### config.mk
export PLATFORM = ihp-sg13g2
export DESIGN_NAME = decode_stage_pipe
export DESIGN_NICKNAME = d
export VERILOG_FILES = /design/src/rtl/decode_stage_pipe.sv
export SDC_FILE = /design/constraint.sdc
export NUM_CORES = 2
export LEC_CHECK = 0
export CORE_ASPECT_RATIO = 0.7
export CORE_UTILIZATION = 60
export DETAILED_ROUTE_END_ITERATION = 16
export DONT_BUFFER_PORTS = 1
export PLACE_DENSITY = 0.79
export SLEW_MARGIN = 20
export SYNTH_ARGS = -nofsm -noshare
export SYNTH_HDL_FRONTEND = slang
export SYNTH_SLANG_ARGS = --single-unit
### constraint.sdc
create_clock -name Clk -period 4.6 [get_ports Clk]
set_clock_uncertainty 0.1 [all_clocks]
set_input_delay 0.92 -clock Clk [delete_from_list [all_inputs] [get_ports Clk]]
set_output_delay 0.92 -clock Clk [all_outputs]
set_load 0.02 [all_outputs]
### src/rtl/decode_stage_pipe.sv
`default_nettype none
// ============================================================================
// Module   : decode_stage_pipe
// Brief    : Instruction decode stage with a register file, load-use hazard
//            detection, J/JAL redirect and the ID/EX pipeline register.
// Revision : 1.0
// ============================================================================
module decode_stage_pipe #(
    parameter int DATA_W = 32,
    parameter int NREGS  = 32,
    parameter int BYPASS = 1,
    localparam int AW    = $clog2(NREGS)
) (
    input  logic              Clk,
    input  logic              Rst,
    input  logic [31:0]       instr_in,
    input  logic              instr_valid,
    input  logic [31:0]       pc4_in,
    input  logic              flush,
    input  logic              wb_we,
    input  logic [AW-1:0]     wb_addr,
    input  logic [DATA_W-1:0] wb_data,
    input  logic              ex_memread,
    input  logic [AW-1:0]     ex_rt,
    output logic              stall,
    output logic              jump_taken,
    output logic [31:0]       jump_target,
    output logic              idex_valid,
    output logic [5:0]        idex_op,
    output logic [5:0]        idex_funct,
    output logic [4:0]        idex_shamt,
    output logic [AW-1:0]     idex_rs,
    output logic [AW-1:0]     idex_rt,
    output logic [AW-1:0]     idex_rd,
    output logic [DATA_W-1:0] idex_rs_data,
    output logic [DATA_W-1:0] idex_rt_data,
    output logic [DATA_W-1:0] idex_imm,
    output logic [15:0]       stall_count
);

    logic [DATA_W-1:0] r_rf [NREGS];

    logic [5:0]        w_op;
    logic [AW-1:0]     w_rs;
    logic [AW-1:0]     w_rt;
    logic [AW-1:0]     w_rd;
    logic              w_is_jump;
    logic              w_rs_src;
    logic              w_rt_src;
    logic              w_hazard;
    logic              w_bubble;
    logic              w_rf_wr;
    logic              w_zext;
    logic [DATA_W-1:0] w_rs_data;
    logic [DATA_W-1:0] w_rt_data;
    logic [DATA_W-1:0] w_imm;

    assign w_op = instr_in[31:26];
    assign w_rs = AW'(instr_in[25:21]);
    assign w_rt = AW'(instr_in[20:16]);
    assign w_rd = AW'(instr_in[15:11]);

    assign w_is_jump = (w_op == 6'h02) || (w_op == 6'h03);
    assign w_rs_src  = !w_is_jump;
    assign w_rt_src  = (w_op == 6'h00) || (w_op == 6'h04) ||
                       (w_op == 6'h05) || (w_op == 6'h2B);

    assign w_hazard = instr_valid && ex_memread && (ex_rt != '0) &&
                      ((w_rs_src && (ex_rt == w_rs)) || (w_rt_src && (ex_rt == w_rt)));

    // Reset and flush both dominate the hazard and the redirect.
    assign stall       = !Rst && !flush && w_hazard;
    assign jump_taken  = !Rst && !flush && instr_valid && !w_hazard && w_is_jump;
    assign jump_target = jump_taken ? {pc4_in[31:28], instr_in[25:0], 2'b00} : 32'h0;

    assign w_bubble = stall || flush || !instr_valid;
    assign w_rf_wr  = wb_we && (wb_addr != '0);

    always_comb begin
        w_rs_data = r_rf[w_rs];
        w_rt_data = r_rf[w_rt];
        if ((BYPASS != 0) && w_rf_wr && (wb_addr == w_rs)) w_rs_data = wb_data;
        if ((BYPASS != 0) && w_rf_wr && (wb_addr == w_rt)) w_rt_data = wb_data;
        if (w_rs == '0) w_rs_data = '0;
        if (w_rt == '0) w_rt_data = '0;
    end

    assign w_zext = (w_op == 6'h0C) || (w_op == 6'h0D) || (w_op == 6'h0E);
    assign w_imm  = w_zext ? {{(DATA_W-16){1'b0}}, instr_in[15:0]}
                           : {{(DATA_W-16){instr_in[15]}}, instr_in[15:0]};

    always_ff @(posedge Clk) begin
        if (Rst) begin
            for (int i = 0; i < NREGS; i++) r_rf[i] <= '0;
        end else if (w_rf_wr) begin
            r_rf[wb_addr] <= wb_data;
        end
    end

    always_ff @(posedge Clk) begin
        if (Rst || w_bubble) begin
            idex_valid   <= 1'b0;
            idex_op      <= '0;
            idex_funct   <= '0;
            idex_shamt   <= '0;
            idex_rs      <= '0;
            idex_rt      <= '0;
            idex_rd      <= '0;
            idex_rs_data <= '0;
            idex_rt_data <= '0;
            idex_imm     <= '0;
        end else begin
            idex_valid   <= 1'b1;
            idex_op      <= w_op;
            idex_funct   <= instr_in[5:0];
            idex_shamt   <= instr_in[10:6];
            idex_rs      <= w_rs;
            idex_rt      <= w_rt;
            idex_rt_data <= w_rt_data;
            idex_imm     <= w_imm;
            // JAL links through rd=31 and carries the return address as rs data.
            if (w_op == 6'h03) begin
                idex_rd      <= AW'(5'd31);
                idex_rs_data <= DATA_W'(pc4_in);
            end else begin
                idex_rd      <= w_rd;
                idex_rs_data <= w_rs_data;
            end
        end
    end

    always_ff @(posedge Clk) begin
        if (Rst) begin
            stall_count <= '0;
        end else if (stall && (stall_count != 16'hFFFF)) begin
            stall_count <= stall_count + 16'd1;
        end
    end

endmodule
`default_nettype wire

==> results.md <==
* Outcome: finished with violations
* # clock sinks at 1,111
* Maximum vdd drop at about 11 mV
* Crit Path Category: in -> out
* FF/Latch Area at around 54,000 sq um
* Initial Util at between 60% and 70%
* Reg2reg setup slack at 2800 ps
* Final Wtd Congestion at between 0.5 and 0.6
* Hold WS at 211.0 ps
* Netlist cell types at 39
* Final-report hold violation count at 0
* Die height at 405.0 um
* Port buffer count at 0
* Setup TNS Final at 0 ps
* Leak pwr at about 4800 nW
* Fill count at ~8,600
* Hold_sp: r_rf[24][23]$_SDFFCE_PN0P_
* H-tree depth at 5
* Worst slew pin tran at 1973 ps
* Maxcap violations at 1
* Net Sw Frac at roughly 15%
* Nets at 7,626
* Pwr dens at around 180 nW/um^2
* Pin count of the biggest net entering global routing at a little over 1,000
* Die X at around 560 um
* Starting DRT DRC Count at roughly 5,000
* Post-synthesis sequential area ratio at around 46%
* Rows at 97
* Worst EP required at 3580 ps
* Worst setup SP type: primary input
* Grt ovf at 0
* Psw at 3.709 mW
* Slew margin rel. at a little over a fifth
* Synthesized cell area at between 100,000 and 150,000 sq um
* # Taps at 0
* Post-synthesis compound-gate area fraction at 11.81%
* Fin crit period at ~4300 ps
* Final core occ at roughly two thirds
* CTS clock-pin slew for the worst setup and hold paths at 20 ps
* Routed wl Metal3 at 142,200 um
* Sequential power share at a little under three fifths
* Arr. time, crit path at around 3300 ps
* Cell count after placement at approximately 7,300
* RSZ-0062 raised after global routing: false
* Pint at 20.28 mW
* Clock buffer depth at 4
* Crit path max fanout at roughly 250
* ANT nets after route at 0
* Hold_buf cts at 0
* Synthesized flop and latch total at ~1,100
* Slew Limit Fails at 0
* Later-pin clock latency in the skew report at approximately 440 ps
* Antenna violations before repair at 1
* First-pass GRT wire length at roughly 430,000 um
* Max-fanout violation count at 5
* Boundary pin count at about 290
* Clock Root Buffer: buf_16
* Worst Hold Class: reg -> reg
* Gate count of the mapped netlist at 6,541
* Routed WL per cell at between 40 and 50 um
* Cells along the critical path: buf_8, xor2_1, nor4_2, nand4_1, a21o_1, inv_4
* Syn. warnings at 1
* Area Overhead vs Synth at 11.09%
* Via count at ~53,000
* Final period utilization at 92.76%
* Slowest cell on crit path: buf_8
* Non-Filler Instances at 7,524
* ANT cells at 0
* Num CTS Buffers at ~190
* Metal4 wire len at 23,410 um
* Simple-Gate Fraction of Synth Area at 17.87%
* Xor/xnor cell area share of the yosys netlist at less than 1%
* Pre-CTS WS at 889.5 ps
* Largest family of logic cells by synthesized area: simple AND/OR/NAND/NOR gates
* Detailed Place HPWL at 206,100 um
* Nature of the critical path endpoint: primary output
* Synth Flop Type: dfrbpq_1
* DRT Wirelength at roughly 310,000 um
* CTS tree: built
* Avg Cell Area, Syn at 17.94 sq um
* Core Region at 193,600 sq um
* Highest Signal Layer: Metal5
* Hold-critical path endpoint: r_rf[24][23]$_SDFFCE_PN0P_
* RR Endpoint: stall_count[3]$_SDFFE_PP0P_
* Reg2Reg Depth at 7
* TritonRoute pass-1 iters at 5
* Die ar. at 228,200 sq um
* WL Metal2 at roughly 140,000 um
* Final setup viols at 0
* DRC viols at 0
* Mux contribution to synthesized area at roughly 17%
* Failing checks: capacitance limit, fanout limit
* Vias per Instance at between 7 and 8
* CP peak stage delay at roughly 800 ps
* Fmax at approximately 230 MHz
* Area of the multi-input gates at between 50,000 and 60,000 sq um
* Setup ws final at 332.8 ps
* R2r startpoint: stall_count[0]$_SDFFE_PP0P_
* Vias in the first global route at 50,580
* Clock power frac at 39.5%
* Comb power frac at between 5 and 6%
* Share of cells above drive strength 1 at 3.522%
* GRT Overall Usage at between 10% and 20%
* Hold Path Cell Cnt at 2
critical path: cells and delay by family:
kind / cells / cell delay (ps)
buffers and inverters: 2 / 890
xor gates and xnor gates: 1 / 280
and+or+nand+nor: 2 / 640
AOI/OAI and AO/OA: 1 / 330
layer usage:
layer / global-route usage (%) / vias up
Metal5: 0.3758 / -
Metal4: 1.165 / 175
Metal3: 28.19 / 2967
Metal2: 37.23 / 25260
Metal1: - / 24750
cells in the final DEF (no fill, tap or decap):
cell,count
nand3_1,19
o21ai_1,1102
a221oi_1,99
mux4_1,414
buf_2,36
a22oi_1,113
nor4_1,10
nor3_1,51
and2_1,83
tiehi,1111
nand4_1,23
nor2b_1,28
and3_1,8
inv_1,42
buf_1,401
and3_2,3
nand2b_1,1047
a21o_1,51
xnor2_1,2
and4_1,17
inv_4,1
mux2_1,229
dfrbpq_1,1111
or4_1,2
nand2_1,1073
nor3_2,3
buf_8,6
a21oi_1,53
buf_16,199
nand3b_1,11
a21oi_2,5
nor2_1,131
or2_1,3
xor2_1,18
nor4_2,2
tielo,2
buf_4,8
or3_1,5
inv_2,2
synth_stat cells, drive strengths merged, types with 12 or more instances:
| library cell | number | share of area [%] |
|---|---|---|
| mux4 | 414 | 13 |
| a21o | 51 | 0.55 |
| nor2b | 28 | 0.22 |
| a221oi | 99 | 1.2 |
| and2 | 83 | 0.64 |
| nand4 | 23 | 0.21 |
| o21ai | 1102 | 8.5 |
| nand2 | 1073 | 6.6 |
| buf | 779 | 6.5 |
| nor4 | 12 | 0.13 |
| a21oi | 58 | 0.47 |
| xor2 | 18 | 0.22 |
| nor2 | 131 | 0.81 |
| nand3 | 19 | 0.15 |
| inv | 44 | 0.21 |
| nand2b | 1047 | 8.1 |
| dfrbpq | 1111 | 46 |
| mux2 | 229 | 3.5 |
| nor3 | 54 | 0.43 |
| a22oi | 113 | 1.0 |
| and4 | 17 | 0.21 |
final cells by class:
class | instances | share of cell area (%)
clock buffers | 199 | 6.925
repair buffers | 451 | 2.681
tie cells | 1113 | 6.197
flip-flops and latches | 1111 | 41.76
multi-input cells | 4605 | 42.24
inverters | 44 | 0.1907
clock inverters | 1 | 0.004176
what timing repair did:
action / CTS / global route
gates resized for setup: 0 / 1
setup buffers: 0 / 0
endpoints found under the setup margin: 0 / 14
power by group through the flow:
stage / combinational (mW) / clock [mW] / sequential [mW]
final: 1.27 / 9.48 / 13.2
after global routing: 1.48 / 9.78 / 13.2
after CTS: 1.16 / 9.42 / 13.2
after detailed placement: 1.16 / 0 / 13.3
after global placement: 1.15 / 0 / 13.3
after floorplan: 1.15 / 0 / 13.3
stage by stage:
stage	cell area [sq um]	power [mW]
4_1_cts	130200	23.82
2_1_floorplan	125400	14.47
3_5_place_dp	121200	14.51
6_report	130300	23.99
5_1_grt	130300	24.50
3_3_place_gp	121200	14.50
logic make-up (layout without fill, tap and decap cells):
| group | after synthesis | after routing |
|---|---|---|
| xor+xnor | 20 | 20 |
| other cells | 2 | 1113 |
| buf+inv | 823 | 695 |
| flops | 1111 | 1111 |
| simple gates | 2519 | 2519 |
| compound gates | 1423 | 1423 |
| mux | 643 | 643 |
sequential cells by signal, summed over array words and instances (netlist names):
name          cells
r_rf            992
idex_rs_data     32
idex_rs           5
idex_imm         17
idex_rt_data     32
idex_valid        1
idex_op           6
idex_rd           5
idex_rt           5
stall_count      16
how the worst max path moves through the flow:
stage	startpoint	endpoint	slack (ps)	depth (start not counted)
2_1_floorplan	instr_in[20]	jump_target[22]	1790	8
3_3_place_gp	instr_in[18]	idex_rt_data[17]$_SDFF_PP0_	800	6
3_5_place_dp	instr_in[23]	idex_rs_data[7]$_SDFF_PP0_	890	7
4_1_cts	instr_in[16]	jump_target[30]	1010	6
5_1_grt	instr_in[16]	stall	50	6
6_report	instr_in[16]	stall	330	6
Power figures use the tool's default switching activity.
